===== src/rtl/ltc2333_pkg.sv =====
`default_nettype none
// ============================================================================
// Module : ltc2333_pkg
// Brief  : Shared types and the channel round-robin helper for the LTC2333
//          sequencer.
// Rev    : 1.0 - initial release
// ============================================================================
package ltc2333_pkg;

  typedef enum logic [2:0] {
    IDLE      = 3'd0,
    CNV_HI    = 3'd1,
    CONV_WAIT = 3'd2,
    SHIFT     = 3'd3,
    GAP       = 3'd4
  } seq_state_t;

  typedef struct packed {
    logic       v;
    logic [2:0] chan;
    logic [2:0] span;
    logic       rsv;
  } ltc2333_ctrl_t;

  // First set bit of mask at or above cur, wrapping 7->0; cur if mask is empty.
  function automatic logic [2:0] next_chan(input logic [7:0] mask, input logic [2:0] cur);
    logic [2:0] idx;
    logic [2:0] res;
    logic       found;
    res   = cur;
    found = 1'b0;
    for (int i = 0; i < 8; i++) begin
      idx = cur + 3'(i);
      if (!found && mask[idx]) begin
        res   = idx;
        found = 1'b1;
      end
    end
    return res;
  endfunction

endpackage
`default_nettype wire


===== src/rtl/ltc2333_sck_gen.sv =====
`default_nettype none
// ============================================================================
// Module : ltc2333_sck_gen
// Brief  : SCKI divider; idles low, emits SCK_CYCLES periods while run is high.
// Rev    : 1.0 - initial release
// ============================================================================
module ltc2333_sck_gen #(
  parameter int unsigned SCK_HALF   = 2,
  parameter int unsigned SCK_CYCLES = 12
) (
  input  logic clk,
  input  logic aresetn,
  input  logic run,
  output logic scki,
  output logic rise_pulse,
  output logic fall_pulse,
  output logic done
);

  localparam int unsigned c_hw = (SCK_HALF > 1) ? $clog2(SCK_HALF) : 1;

  logic [c_hw-1:0] r_half;
  logic [7:0]      r_per;
  logic            r_scki;
  logic            w_tick;

  // Pulses flag the clk edge on which scki is about to change.
  assign w_tick     = run && (r_half == c_hw'(SCK_HALF - 1));
  assign rise_pulse = w_tick && !r_scki;
  assign fall_pulse = w_tick && r_scki;
  assign done       = fall_pulse && (r_per == 8'(SCK_CYCLES - 1));
  assign scki       = r_scki;

  always_ff @(posedge clk or negedge aresetn) begin
    if (!aresetn) begin
      r_half <= '0;
      r_per  <= '0;
      r_scki <= 1'b0;
    end else if (!run || done) begin
      r_half <= '0;
      r_per  <= '0;
      r_scki <= 1'b0;
    end else if (w_tick) begin
      r_half <= '0;
      r_scki <= ~r_scki;
      if (r_scki) r_per <= r_per + 8'd1;
    end else begin
      r_half <= r_half + c_hw'(1);
    end
  end

endmodule
`default_nettype wire


===== src/rtl/ltc2333_sequencer.sv =====
`default_nettype none
// ============================================================================
// Module : ltc2333_sequencer
// Brief  : CNV / conversion-wait / SCKI+SDI packet sequencer for the LTC2333.
//          Define LTC2333_BUSY_WAIT_EN to end the conversion wait on BUSY.
// Rev    : 1.0 - initial release
// ============================================================================
module ltc2333_sequencer
  import ltc2333_pkg::*;
#(
  parameter int unsigned CNV_HIGH_CYC = 4,
  parameter int unsigned CONV_CYC     = 50,
  parameter int unsigned SCK_HALF     = 2,
  parameter int unsigned SCK_CYCLES   = 12,
  parameter int unsigned GAP_CYC      = 4
) (
  input  logic        clk,
  input  logic        aresetn,
  input  logic        enable,
  input  logic        free_run,
  input  logic [31:0] period,
  input  logic        start,
  input  logic [7:0]  chan_mask,
  input  logic [2:0]  softspan,
  input  logic        busy,
  output logic        cnv,
  output logic        scki,
  output logic        sdi,
  output logic        active,
  output logic [31:0] cnv_count,
  output logic        overrun
);

  localparam logic [15:0] c_cnv_last = 16'(CNV_HIGH_CYC - 1);
  localparam logic [15:0] c_conv_last = 16'(CONV_CYC - 1);
  localparam logic [15:0] c_gap_last = 16'(GAP_CYC - 1);

  seq_state_t    r_state;
  logic [15:0]   r_cnt;
  logic [31:0]   r_pcnt;
  logic          r_cnv;
  logic          r_sdi;
  logic [7:0]    r_sr;
  logic          r_active;
  logic [31:0]   r_cnv_count;
  logic          r_overrun;
  logic [2:0]    r_chan;
  logic [7:0]    r_mask;
  logic [2:0]    r_span;
  logic          w_fr_hit;
  logic          w_trig;
  logic          w_run;
  logic          w_sck_fall;
  logic          w_sck_done;
  logic          w_sck_rise_unused;
  logic          w_conv_done;
  logic          w_wdog;
  ltc2333_ctrl_t w_ctrl;
  logic [7:0]    w_word;

  assign w_fr_hit = (r_pcnt == period - 32'd1);
  assign w_trig   = enable && (chan_mask != 8'd0) && (free_run ? w_fr_hit : start);
  assign w_run    = (r_state == SHIFT);
  assign w_ctrl   = '{v: 1'b1, chan: r_chan, span: r_span, rsv: 1'b0};
  assign w_word   = w_ctrl;

`ifdef LTC2333_BUSY_WAIT_EN
  localparam logic [15:0] c_wdog_last = 16'(4 * CONV_CYC - 1);
  logic r_busy_s1;
  logic r_busy_s2;
  logic r_busy_seen;

  // The falling edge only counts once BUSY has been observed high.
  always_ff @(posedge clk or negedge aresetn) begin
    if (!aresetn) begin
      r_busy_s1   <= 1'b0;
      r_busy_s2   <= 1'b0;
      r_busy_seen <= 1'b0;
    end else begin
      r_busy_s1 <= busy;
      r_busy_s2 <= r_busy_s1;
      if (r_state != CONV_WAIT) r_busy_seen <= 1'b0;
      else if (r_busy_s2)       r_busy_seen <= 1'b1;
    end
  end

  assign w_conv_done = r_busy_seen && !r_busy_s2;
  assign w_wdog      = (r_cnt == c_wdog_last);
`else
  logic w_unused_busy;
  assign w_unused_busy = busy;
  assign w_conv_done   = (r_cnt == c_conv_last);
  assign w_wdog        = 1'b0;
`endif

  ltc2333_sck_gen #(
    .SCK_HALF   (SCK_HALF),
    .SCK_CYCLES (SCK_CYCLES)
  ) u_sck_gen (
    .clk        (clk),
    .aresetn    (aresetn),
    .run        (w_run),
    .scki       (scki),
    .rise_pulse (w_sck_rise_unused),
    .fall_pulse (w_sck_fall),
    .done       (w_sck_done)
  );

  always_ff @(posedge clk or negedge aresetn) begin
    if (!aresetn) begin
      r_pcnt <= '0;
    end else if (!(enable && free_run) || w_fr_hit) begin
      r_pcnt <= '0;
    end else begin
      r_pcnt <= r_pcnt + 32'd1;
    end
  end

  always_ff @(posedge clk or negedge aresetn) begin
    if (!aresetn) begin
      r_state     <= IDLE;
      r_cnt       <= '0;
      r_cnv       <= 1'b0;
      r_sdi       <= 1'b0;
      r_sr        <= '0;
      r_active    <= 1'b0;
      r_cnv_count <= '0;
      r_overrun   <= 1'b0;
      r_chan      <= '0;
      r_mask      <= '0;
      r_span      <= '0;
    end else begin
      if (!enable)                           r_overrun <= 1'b0;
      else if (w_trig && r_state != IDLE)    r_overrun <= 1'b1;

      case (r_state)
        IDLE: begin
          if (w_trig) begin
            r_state     <= CNV_HI;
            r_cnt       <= '0;
            r_cnv       <= 1'b1;
            r_active    <= 1'b1;
            r_cnv_count <= r_cnv_count + 32'd1;
            r_mask      <= chan_mask;
            r_span      <= softspan;
            r_chan      <= next_chan(chan_mask, r_chan);
          end
        end
        CNV_HI: begin
          if (r_cnt == c_cnv_last) begin
            r_state <= CONV_WAIT;
            r_cnt   <= '0;
            r_cnv   <= 1'b0;
          end else begin
            r_cnt <= r_cnt + 16'd1;
          end
        end
        CONV_WAIT: begin
          if (w_conv_done || w_wdog) begin
            r_state <= SHIFT;
            r_cnt   <= '0;
            r_sdi   <= w_word[7];
            r_sr    <= {w_word[6:0], 1'b0};
            if (w_wdog) r_overrun <= 1'b1;
          end else begin
            r_cnt <= r_cnt + 16'd1;
          end
        end
        SHIFT: begin
          // SDI moves with the scki fall so it is stable across the ADC's rise.
          if (w_sck_done) begin
            r_state <= GAP;
            r_sdi   <= 1'b0;
          end else if (w_sck_fall) begin
            r_sdi <= r_sr[7];
            r_sr  <= {r_sr[6:0], 1'b0};
          end
        end
        GAP: begin
          if (r_cnt == c_gap_last) begin
            r_state  <= IDLE;
            r_cnt    <= '0;
            r_active <= 1'b0;
            r_chan   <= next_chan(r_mask, r_chan + 3'd1);
          end else begin
            r_cnt <= r_cnt + 16'd1;
          end
        end
        default: r_state <= IDLE;
      endcase
    end
  end

  assign cnv       = r_cnv;
  assign sdi       = r_sdi;
  assign active    = r_active;
  assign cnv_count = r_cnv_count;
  assign overrun   = r_overrun;

endmodule
`default_nettype wire


===== config.mk =====
export PLATFORM = ihp-sg13g2
export DESIGN_NAME = ltc2333_sequencer
export DESIGN_NICKNAME = d
export VERILOG_FILES = /design/src/rtl/ltc2333_pkg.sv /design/src/rtl/ltc2333_sck_gen.sv /design/src/rtl/ltc2333_sequencer.sv
export SDC_FILE = /design/constraint.sdc
export NUM_CORES = 1
export LEC_CHECK = 0
export BUFFER_PORTS_ARGS = -buffer_cell sg13g2_buf_4
export CORE_MARGIN = 17
export CORE_UTILIZATION = 39
export CTS_CLUSTER_DIAMETER = 120
export CTS_CLUSTER_SIZE = 6
export DETAILED_ROUTE_END_ITERATION = 10
export PLACE_DENSITY = 0.57
export SYNTH_ARGS = -nofsm -noshare
export SYNTH_HDL_FRONTEND = slang
export SYNTH_SLANG_ARGS = --single-unit

===== constraint.sdc =====
create_clock -name clk -period 2.48 [get_ports clk]
set_clock_uncertainty 0.05 [all_clocks]
set_input_delay 0.124 -clock clk [delete_from_list [all_inputs] [get_ports clk]]
set_output_delay 0.124 -clock clk [all_outputs]
set_load 0.005 [all_outputs]

# == Word level (Yosys, flattened, before mapping) ==
# Index checks and enable logic that the tools add are counted.
# word_totals
regBits,119
wordCells,251
out_inout_bits,37
rom_bits,0
ram_bits,0
n_memories,0
latchBits,0
input_bits,49
# op_classes
shifts,0
add_sub_neg,20
reduce_logical,58
n_eq_ne,18
order_cmp,15
muxes,124
div,0
bitwise_logic,1
mul,0
# op_table
op,count
1-bit 2-to-1 mux,70
"32-bit by 1-bit adder with 32-bit output, second input constant",2
3-bit 2-to-1 mux,21
"3-bit by 4-bit less-than comparator with 1-bit output, second input constant",15
1-bit binary-select mux with 3-bit select,16
16-bit 2-to-1 mux,3
8-bit 2-to-1 mux,6
16-bit case mux with 3 select lines,1
32-bit == test,1
32-bit 2-to-1 mux,1
"32-bit by 1-bit subtractor with 32-bit output, second input constant",1
"3-bit adder, second input constant",8
1-bit logical AND,21
"16-bit by 1-bit adder with 16-bit output, second input constant",1
"16-bit by 2-bit == test with 1-bit output, second input constant",1
"16-bit by 6-bit == test with 1-bit output, second input constant",1
1-bit zero test,16
8-bit case mux with 2 select lines,1
3-bit case mux with 5 select lines,1
"2-bit inequality test, second input constant",7
"3-bit by 2-bit adder with 3-bit output, second input constant",4
2-bit nonzero test,5
3-bit AND reduction,3
"8-bit by 1-bit adder with 8-bit output, second input constant",1
20 further kinds,29

# == Longest topological paths before layout ==
# Gate-level depths: netlist of the first run.
# depth
word_depth,41
ltp_mapped,15
depth_no_buf,10

# == By module ==
# A second synthesis of the first run with hierarchy kept.
# unflattened
cells_unflattened,1023
area_unflattened_um2,15606.6
# by_module_without_submodules
module,n_inst,cells_per_inst,area_each_um2,seq_area_each_um2
ltc2333_sequencer,1,966,14672.3,5241.8
ltc2333_sck_gen,1,57,934.4,489.9

# == Least setup slack after synthesis of the first run ==
# Ideal clock, no wire load.
# synth_timing
path_kind,input to register
startpoint,input port period[4]
endpoint,register r_cnv_count[13] (netlist: cnv_count[13])
t_arrival_ns,1.937
path_slack_ns,0.370
path_stages,13
setup_time_ns,0.123
required_time_ns,2.307
path_buffers,3
cell_sequence,nor4_2 nand4_1 buf_4 nor4_1 xnor2_1 nor4_1 nand4_1 o21ai_1 buf_4 and4_1 buf_8 nand4_1 xnor2_1
# synth_via
elab_chain_len,5
# synth_rtl
element,line,text
from (decl),ltc2333_sequencer.sv:21,"input logic [31:0] period,"
32-bit by 1-bit subtractor with 32-bit output,ltc2333_sequencer.sv:61,assign w_fr_hit = (r_pcnt == period - 32'd1);
32-bit == test,ltc2333_sequencer.sv:61,
1-bit 2-to-1 mux,ltc2333_sequencer.sv:62,assign w_trig = enable && (chan_mask != 8'd0) && (free_run ? w_fr_hit : start);
1-bit logical AND,ltc2333_sequencer.sv:62,
2-bit AND reduction (no line),--,
to (signal assigned),ltc2333_sequencer.sv:143,r_cnv_count <= r_cnv_count + 32'd1;
to (decl),ltc2333_sequencer.sv:45,logic [31:0] r_cnv_count;
# No other way between the ends.
# A chain may end at the register's enable or synchronous reset.

# == Final worst setup path of the first run ==
# layout_timing
startpoint,register r_pcnt[2]
endpoint,register r_pcnt[30]
# layout_via
elab_chain_len,3
word_cells_on_any_way,4
classes_between,add/sub (1); eq/ne (1); mux (1); reduce/logical (1)
# layout_rtl
element,line,text
from (decl),ltc2333_sequencer.sv:40,logic [31:0] r_pcnt;
from (signal assigned),ltc2333_sequencer.sv:115,r_pcnt <= r_pcnt + 32'd1;
branches (longest 2 deep; another with 32-bit by 1-bit adder with 32-bit output),--,
32-bit 2-to-1 mux *,ltc2333_sequencer.sv:112,end else if (!(enable && free_run) || w_fr_hit) begin
# Mark *: on every way between the ends.

==> run metrics, run 1 <==
status=finished with violations; violated checks=fanout limit; FP Rows=50; r2r setup slk=0.24 ns; H-tree Lvls=5; Mapped Area=14,360 um^2; Worst EP arrival=2.43 ns; FMAX=0.4459 GHz; vias in the first global route=7,050; synthesis-to-finish area growth=21.29%; port buffer count=84; pins over their fanout limit=1; clock slew at reported path FFs=0.02 ns; max-cap viol count=0; post-synth top area share=39.92%; Layout fillers=2,127; CP max stage delay=0.24 ns; NumNets Final=1,115; number of cells on the worst hold path=6; vias=6,633; DP Cell Count=1,002; final WL=27,330 um; Synth area leader=dfrbpq_1; 1st-iter DRT viols=276; hold violation total from the final report=0; Critical R2R Launch=r_pcnt[2]$_DFF_PN0_; fin crit period=2.243 ns; maximum clock path buffer count=3; crit path capture type=flop; worst endpoint required time=2.66 ns; synthesized flop and latch total=117; Slew Viols, Final=0; top-count cell post-synth=dfrbpq_1; crit path cell chain=and4_1 > and3_1 > and4_1 > nand4_1 > nor3_1 > and4_1 > and4_1 > nand4_1 > xor2_1 > nor2_1; First-pass DRT Iterations=4; core box area=36,200 um^2; PwrDens=478.6 nW/um^2; unrepaired setup endpoints after global routing=no; global route overflow=0; wire length per cell=25.43 um; die width=225.9 um; Seq/Total Area, Yosys=39.92%; die area=51,020 um^2; Final period util=90.44%; post-DP HPWL=21,000 um; syn avg cell area=15.92 um^2; DRC=0; Rel. slew slack=83.50%; vias per cell=6.170; R2R depth=10; Root Driver=buf_8; WS Path Type=reg -> reg; Crit-path slowest cell=nor3_1; share of cells above drive strength 1=13.86%; crit path launch type=flop; post-synth net total=951; worst min-delay path category=in -> reg; Cells after Synth=902; Num CTS Buffers=49; leakage power=1287 nW; chip height=225.9 um; largest cells by area after synthesis=dfrbpq_1, xnor2_1, mux2_1, nor2_1, mux4_1; Sink Count=117; synth unique cells=32; Ant. Diodes=0; Overall Global Routing Usage=7.284%; initial antenna violation count=0; worst skew pair latency=0.38 ns; Hold Startpoint=free_run; n_taps=0; Synth top cells by count=dfrbpq_1, nor2_1, xnor2_1, nand2_1, o21ai_1; gpl congestion=0.5212; worst vdd ir=13,290 uV; CTS tree=built; Synth Warn #=1; Initial Util=39.66%; quantity of gates resized following cts=0; FF-to-FF End=r_pcnt[30]$_DFF_PN0_; main flop type after synthesis=dfrbpq_1; crit-path most repeated cell=and4_1; setup TNS=0 ns; Worst Max-Slew Pin Slew=0.4138 ns; hold path endpoint=cnv$_DFFE_PN0P_; first-pass GRT wire length=44,760 um; Post-DRT Antenna Nets=0; crit-path max FO=4; Setup Viol. Count Final=0; fin cells=1,075; io pins=86; largest net degree at the start of global routing=17
## flip-flops by register name, summed over array words and instances, names as in the netlist, 3 cells and up
| signal | flops |
|---|---|
| r_pcnt | 32 |
| r_state | 3 |
| r_mask | 8 |
| r_span | 3 |
| u_sck_gen.r_per | 8 |
| r_sr | 6 |
| r_chan | 3 |
| cnv_count | 32 |
| r_cnt | 16 |
## repair_timing
item,in CTS,in global routing
setup buffers,0,0
hold endpoints to repair,13,0
hold buffers,13,0
## per-layer routing
layer	global-route usage (%)	vias up	share of wire, %	routed length (um)
Metal4	0	0	1.1	292
Metal5	0	-	0	0
Metal1	-	3577	-	-
Metal3	11.95	57	45	12380
Metal2	17.79	2999	54	14660
## through the flow
step	utilization, %	setup slack [ns]	area, um^2	total power, mW	hold slack [ns]
2_1_floorplan	-	0.3703	14360	5.031	0.1633
3_3_place_gp	43.20	0.02427	15640	5.638	0.2262
3_5_place_dp	43.20	-0.1283	15640	5.638	0.2274
4_1_cts	48.11	0.2250	17410	8.364	0.1323
5_1_grt	48.11	0.08148	17410	8.766	0.1465
6_report	48.11	0.2372	17410	8.334	0.1483
## worst max-delay path: cells and delay by family, from the launching register on
family,cells,cell delay [ns]
simple gates,9,1.71
flops,1,0.22
xor+xnor,1,0.12
## power by group
part / total, mW / switching, mW / internal [mW]
clock network: 2.68 / 0.761 / 1.92
registers: 3.18 / 0.197 / 2.99
logic: 2.47 / 1.25 / 1.22
total: 8.33 / 2.20 / 6.13
## cells in the final DEF, fill, tap and decap left out, types with 21 or more instances in the layout
master    synthesis  layout
a21oi_1          33      33
and2_1           27      27
buf_1            48      76
buf_4             3      85
buf_8             2      36
dfrbpq_1        117     117
inv_1            24      35
mux2_1           49      49
nand2_1          62      62
nand2b_1         26      26
nand3_1          33      33
nand4_1          31      31
nor2_1           84      84
nor2b_1          24      24
nor3_1           34      34
nor4_1           21      21
o21ai_1          57      57
xnor2_1          79      79
xor2_1           33      33
## layout make-up
class,count,area [um^2],area share [%]
clock inverters,11,59.88,0.3438
flip-flops and latches,117,5732,32.91
repair buffers,181,2105,12.09
clock buffers,49,1504,8.637
inverters,24,130.6,0.7502
multi-input cells,693,7884,45.27
## kinds of logic after synthesis
kind of cell / Yosys count / synth area share, %
simple gates: 398 / 25.38
compound gates: 120 / 8.301
mux: 63 / 9.908
flops: 117 / 39.92
buf+inv: 92 / 5.169
xor+xnor: 112 / 11.32
## worst max-delay path by stage
stage | from | endpoint | cells after the start
floorplan | period[4] | cnv_count[13]$_DFFE_PN0P_ | 13
global placement | period[1] | cnv_count[28]$_DFFE_PN0P_ | 14
global route | r_pcnt[2]$_DFF_PN0_ | r_pcnt[30]$_DFF_PN0_ | 10
finish | r_pcnt[2]$_DFF_PN0_ | r_pcnt[30]$_DFF_PN0_ | 10
detailed placement | period[1] | cnv_count[21]$_DFFE_PN0P_ | 14
CTS | r_pcnt[3]$_DFF_PN0_ | cnv_count[26]$_DFFE_PN0P_ | 11
Note: power is estimated with default switching activity, not from simulation.
==> run 2, diff against run 1 <==
- PLACE_DENSITY: 0.57 -> unset
==> run 2 against run 1 <==
The run still ends with fanout limit unresolved. Hold slack got worse by 0.050 ns. Setup slack got worse by 0.0065 ns. Fmax decreased by 0.29%. Clock power about the same. Register-to-register slack about the same. Sequential power about the same. Combinational power about the same. Power decreased by 0.32%. Critical endpoint unchanged. Largest power group unchanged. Highest routed layer unchanged.
==> run metrics, run 2 (synthesis gave the netlist of run 1 again) <==
most frequent cells in the layout=dfrbpq_1, buf_4, nor2_1, xnor2_1, buf_1 (unchanged); core box area=36,200 um^2 (unchanged); chip height=225.9 um (unchanged); WS Path Type=reg -> reg (unchanged); gpl congestion=0.5252 (was 0.5212); Post-DRT Antenna Nets=0 (unchanged); vias in the first global route=6,943 (was 7,050); global route overflow=0 (unchanged); maximum clock path buffer count=3 (unchanged); share of cells above drive strength 1=14.05% (was 13.86%); Worst Max-Slew Pin Slew=0.3991 ns (was 0.4138 ns); synthesis-to-finish area growth=21.26% (was 21.29%); FMAX=0.4446 GHz (was 0.4459 GHz); worst skew pair latency=0.37 ns (was 0.38 ns); worst vdd ir=10,720 uV (was 13,290 uV); leading cell type in the layout, fill and taps excluded=dfrbpq_1 (unchanged); register area=5732 um^2 (unchanged); crit path capture type=flop (unchanged); pins over their fanout limit=1 (unchanged); 1st-iter DRT viols=406 (was 276); DP Cell Count=1,003 (was 1,002); Slew Viols, Final=0 (unchanged); worst endpoint required time=2.67 ns (was 2.66 ns); FP Rows=50 (unchanged); leakage power=1285 nW (was 1287 nW); n_taps=0 (unchanged); Overall Global Routing Usage=6.926% (was 7.284%); Setup Viol. Count Final=0 (unchanged); die width=225.9 um (unchanged); hold violation total from the final report=0 (unchanged); crit-path max FO=4 (unchanged); port buffer count=84 (unchanged); max-cap viol count=0 (unchanged); First-pass DRT Iterations=5 (was 4); worst min-delay path category=in -> reg (unchanged); Worst EP arrival=2.44 ns (was 2.43 ns); final core utilization=48.10% (was 48.11%); fin cells=1,075 (unchanged); wire length per cell=24.57 um (was 25.43 um); Root Driver=buf_8 (unchanged); vias per cell=6.128 (was 6.170); die area=51,020 um^2 (unchanged); Rel. slew slack=84.08% (was 83.50%); post-DP HPWL=20,530 um (was 21,000 um); CTS tree=built (unchanged); Layout fillers=2,120 (was 2,127); Sink Count=117 (unchanged); multi-input logic area=7884 um^2 (unchanged); PwrDens=477.2 nW/um^2 (was 478.6 nW/um^2); unrepaired setup endpoints after global routing=no (unchanged); clock slew at reported path FFs=0.02 ns (about the same); NumNets Final=1,115 (unchanged); Ant. Diodes=0 (unchanged); final total power=8.307 mW (was 8.334 mW); DRC=0 (unchanged); Placement Cell Area=15,650 um^2 (was 15,640 um^2); Initial Util=39.66% (unchanged); status=finished with violations (unchanged); crit path launch type=flop (unchanged); final WL=26,410 um (was 27,330 um); fin crit period=2.249 ns (was 2.243 ns); H-tree Lvls=5 (unchanged); initial antenna violation count=0 (unchanged); Hold Slack=0.09843 ns (was 0.1483 ns); final instance area=17,410 um^2 (about the same); Final period util=90.70% (was 90.44%); largest net degree at the start of global routing=17 (unchanged); violated checks=fanout limit (unchanged); Num CTS Buffers=49 (unchanged); vias=6,588 (was 6,633); first-pass GRT wire length=42,900 um (was 44,760 um); io pins=86 (unchanged)
## run 2: final timing paths
check	from	end	slack (ns)	depth (start not counted)
hold / removal	chan_mask[4]	r_mask[4]$_DFFE_PN0P_	0.1	3
hold reg to reg	cnv_count[31]$_DFFE_PN0P_	cnv_count[31]$_DFFE_PN0P_	0.23	1
max in group asynchronous	aresetn	r_pcnt[0]$_DFF_PN0_	1.35	5
min in group asynchronous	aresetn	r_cnt[11]$_DFFE_PN0P_	0.32	2
setup / recovery	r_pcnt[2]$_DFF_PN0_	r_pcnt[30]$_DFF_PN0_	0.23	10
setup reg to reg	r_pcnt[2]$_DFF_PN0_	r_pcnt[30]$_DFF_PN0_	0.23	10
## run 2: per-layer routing
metal | vias to the layer above | track usage, % | wire (um) | part of all wire, %
Metal5 | - | 0 | 0 | 0
Metal4 | 0 | 0 | 319 | 1.2
Metal3 | 72 | 10.91 | 11500 | 44
Metal2 | 2943 | 17.49 | 14590 | 55
Metal1 | 3573 | - | - | -
## run 2: report_power, final
part / internal [mW] / switching, mW
logic: 1.22 / 1.23
clock network: 1.92 / 0.747
registers: 2.99 / 0.199
total: 6.13 / 2.18
## run 2: layout make-up
class / instances / area share, %
Sequential cell: 117 / 32.92
Clock buffer: 49 / 8.640
Timing Repair Buffer: 181 / 12.06
Multi-Input combinational cell: 693 / 45.28
Inverter: 24 / 0.7504
Clock inverter: 11 / 0.3439
## run 2: critical path, cell delays in order (launching register included)
cell,delay (ns)
dfrbpq_1,0.22
and4_1,0.22
and3_1,0.20
and4_1,0.21
nand4_1,0.18
nor3_1,0.24
and4_1,0.25
and4_1,0.23
nand4_1,0.15
xor2_1,0.13
nor2_1,0.05
## run 2: metrics by stage
| stage | setup WS (ns) | setup TNS [ns] |
|---|---|---|
| 6_report | 0.2306 | 0 |
| 5_1_grt | 0.03723 | 0 |
| 4_1_cts | 0.2079 | 0 |
| 3_5_place_dp | -0.02898 | -0.09641 |
| 3_3_place_gp | 0.04798 | 0 |
| 2_1_floorplan | 0.3703 | 0 |
## run 2: repair_timing
item	in CTS	in global routing
setup endpoints to repair	0	0
hold buffers	12	0
setup buffers	0	0
hold endpoints to repair	13	0
gates resized for setup	0	0
==> run 3, diff against run 2 <==
- clock period: 2.48 -> 2.3 ns (I/O delays scaled with it)
==> run 3 against run 2 <==
Clock-buffer cell count did not move. Via count rose by 1.7%. Hold slack got worse by 0.030 ns. Critical path type unchanged. First-iteration DRC count fell by 17%. Flip-flop and latch count did not move. The flow still finishes with violations (fanout limit).
==> run metrics, run 3 (synthesis gave the netlist of run 1 again) <==
First-pass DRT Iterations=5 (unchanged); die area=51,020 um^2 (unchanged); crit-path max FO=4 (unchanged); DP Cell Count=1,022 (was 1,003); first-pass GRT wire length=43,960 um (was 42,900 um); Num CTS Buffers=49 (unchanged); FMAX=0.4630 GHz (was 0.4446 GHz); status=finished with violations (unchanged); n_taps=0 (unchanged); WS Path Type=reg -> reg (unchanged); leading cell type in the layout, fill and taps excluded=dfrbpq_1 (unchanged); fin crit period=2.160 ns (was 2.249 ns); share of cells above drive strength 1=15.07% (was 14.05%); cell internal pwr=6.625 mW (was 6.128 mW); CTS tree=built (unchanged); initial antenna violation count=0 (unchanged); crit path cell chain=and4_1 > and3_1 > and4_1 > nand4_1 > nor3_1 > and4_1 > and4_1 > buf_1 > nand2_1 > xor2_1 > nor2_1 (was and4_1 > and3_1 > and4_1 > nand4_1 > nor3_1 > and4_1 > and4_1 > nand4_1 > xor2_1 > nor2_1); clock network fraction of total power=32.0% (was 32.1%); post-DP HPWL=20,820 um (was 20,530 um); unrepaired setup endpoints after global routing=no (unchanged); Metal2 wire length=14,830 um (was 14,590 um); worst endpoint required time=2.50 ns (was 2.67 ns); NetSw=2.408 mW (was 2.178 mW); Comb power frac=29.9% (was 29.5%); vias per cell=6.118 (was 6.128); PwrDens=513.0 nW/um^2 (was 477.2 nW/um^2); worst vdd ir=10,250 uV (was 10,720 uV); crit-path most repeated cell=and4_1 (unchanged); synthesis-to-finish area growth=22.65% (was 21.26%); Worst EP arrival=2.36 ns (was 2.44 ns); NumNets Final=1,135 (was 1,115); CP endpoint=r_pcnt[28]$_DFF_PN0_ (was r_pcnt[30]$_DFF_PN0_); maximum clock path buffer count=3 (unchanged); core box area=36,200 um^2 (unchanged); violated checks=fanout limit (unchanged); Initial Util=39.66% (unchanged); Seq pwr share=38.1% (was 38.4%); crit path launch type=flop (unchanged); crit path capture type=flop (unchanged); die width=225.9 um (unchanged); 1st-iter DRT viols=335 (was 406); fin cells=1,095 (was 1,075); Overall Global Routing Usage=7.166% (was 6.926%); R2R depth=11 (was 10); worst skew pair latency=0.38 ns (was 0.37 ns); FF-to-FF End=r_pcnt[28]$_DFF_PN0_ (was r_pcnt[30]$_DFF_PN0_); chip height=225.9 um (unchanged); io pins=86 (unchanged); hold violation total from the final report=0 (unchanged); vias=6,699 (was 6,588); port buffer count=84 (unchanged); gpl congestion=0.5315 (was 0.5252); pins over their fanout limit=1 (unchanged); leakage power=1279 nW (was 1285 nW); CP max stage delay=0.24 ns (was 0.25 ns); Rel. slew slack=88.12% (was 84.08%); Worst Max-Slew Pin Slew=0.2979 ns (was 0.3991 ns); worst min-delay path category=in -> async (was in -> reg); Post-DRT Antenna Nets=0 (unchanged); Placement Cell Area=15,820 um^2 (was 15,650 um^2); DRC=0 (unchanged); Root Driver=buf_8 (unchanged); switching share of total power=26.65% (was 26.22%); Final period util=93.90% (was 90.70%); Metal3 wire length=11,850 um (was 11,500 um); H-tree Lvls=5 (unchanged); r2r setup slk=0.14 ns (was 0.23 ns); Setup Viol. Count Final=0 (unchanged); Worst Setup SP=r_pcnt[2]$_DFF_PN0_ (unchanged); most frequent cells in the layout=dfrbpq_1, buf_4, nor2_1, buf_1, xnor2_1 (was dfrbpq_1, buf_4, nor2_1, xnor2_1, buf_1); Critical R2R Launch=r_pcnt[2]$_DFF_PN0_ (unchanged); clock slew at reported path FFs=0.02 ns (about the same); largest net degree at the start of global routing=17 (unchanged); Slew Viols, Final=0 (unchanged); final WL=27,290 um (was 26,410 um); wire length per cell=24.92 um (was 24.57 um); Crit-path slowest cell=nor3_1 (was and4_1); max-cap viol count=0 (unchanged); final instance area=17,610 um^2 (was 17,410 um^2); Ant. Diodes=0 (unchanged); WL Metal4=611 um (was 319 um); Sink Count=117 (unchanged); FP Rows=50 (unchanged); Hold Slack=0.06874 ns (was 0.09843 ns); global route overflow=0 (unchanged); vias in the first global route=6,921 (was 6,943)
==> run 3: cell types whose count changed in the layout (fill, tap and decap cells not counted) <==
cell / delta
nor4_2: +2
buf_4: +2
buf_2: +10
nor4_1: -2
buf_1: +8
==> run 3: cell type report <==
class / instances / area (um^2)
clock inverter: 11 / 59.88
multi-input combinational: 693 / 7905
sequential: 117 / 5732
timing repair buffer: 201 / 2277
fill: 2103 / 18590
inverter: 24 / 130.6
clock buffer: 49 / 1504
==> run 3: routing by layer <==
metal	up-vias	share of wire (%)	track usage [%]
Metal4	0	2.2	0
Metal1	3617	-	-
Metal3	112	43	11.35
Metal5	-	0	0
Metal2	2970	54	18.02
==> run 3: timing repair <==
item,4_1_cts,5_1_grt
setup buffers,0,1
hold endpoints to repair,15,0
setup endpoints to repair,0,14
resized for setup,0,2
hold buffers,12,0
==> run 3: worst max-delay path: cells and delay by family, from the launching register on <==
kind,cells,cell delay [ns]
buffers and inverters,1,0.10
xor gates and xnor gates,1,0.11
and+or+nand+nor,9,1.58
DFF,1,0.22
==> run 3: worst min path at each step <==
stage | slack, ns | from | cells after the start | to
after global routing | 0.05 | aresetn | 2 | cnv_count[8]$_DFFE_PN0P_
after CTS | 0.06 | aresetn | 2 | cnv_count[9]$_DFFE_PN0P_
final | 0.07 | aresetn | 2 | cnv_count[8]$_DFFE_PN0P_
after detailed placement | 0.23 | cnv_count[31]$_DFFE_PN0P_ | 1 | cnv_count[31]$_DFFE_PN0P_
after floorplan | 0.15 | enable | 1 | overrun$_DFFE_PN0P_
after global placement | 0.22 | r_sr[2]$_DFFE_PN0P_ | 2 | r_sr[2]$_DFFE_PN0P_
==> run 3: power groups by stage <==
| stage | clock network (mW) | registers (mW) | logic (mW) |
|---|---|---|---|
| 5_1_grt | 3.05 | 3.48 | 2.94 |
| 3_3_place_gp | 0 | 3.46 | 2.62 |
| 4_1_cts | 2.93 | 3.44 | 2.67 |
| 2_1_floorplan | 0 | 3.35 | 2.07 |
| 6_report | 2.89 | 3.44 | 2.70 |
| 3_5_place_dp | 0 | 3.46 | 2.63 |
==> run 3: stage by stage <==
stage	util (%)	power [mW]	TNS [ns]	setup WS, ns
CTS	48.56	9.046	0	0.1388
global placement	43.70	6.072	-0.3778	-0.05385
global route	48.65	9.466	0	0.001248
finish	48.65	9.034	0	0.1402
detailed placement	43.70	6.094	-1.397	-0.1272
floorplan	-	5.425	0	0.1974
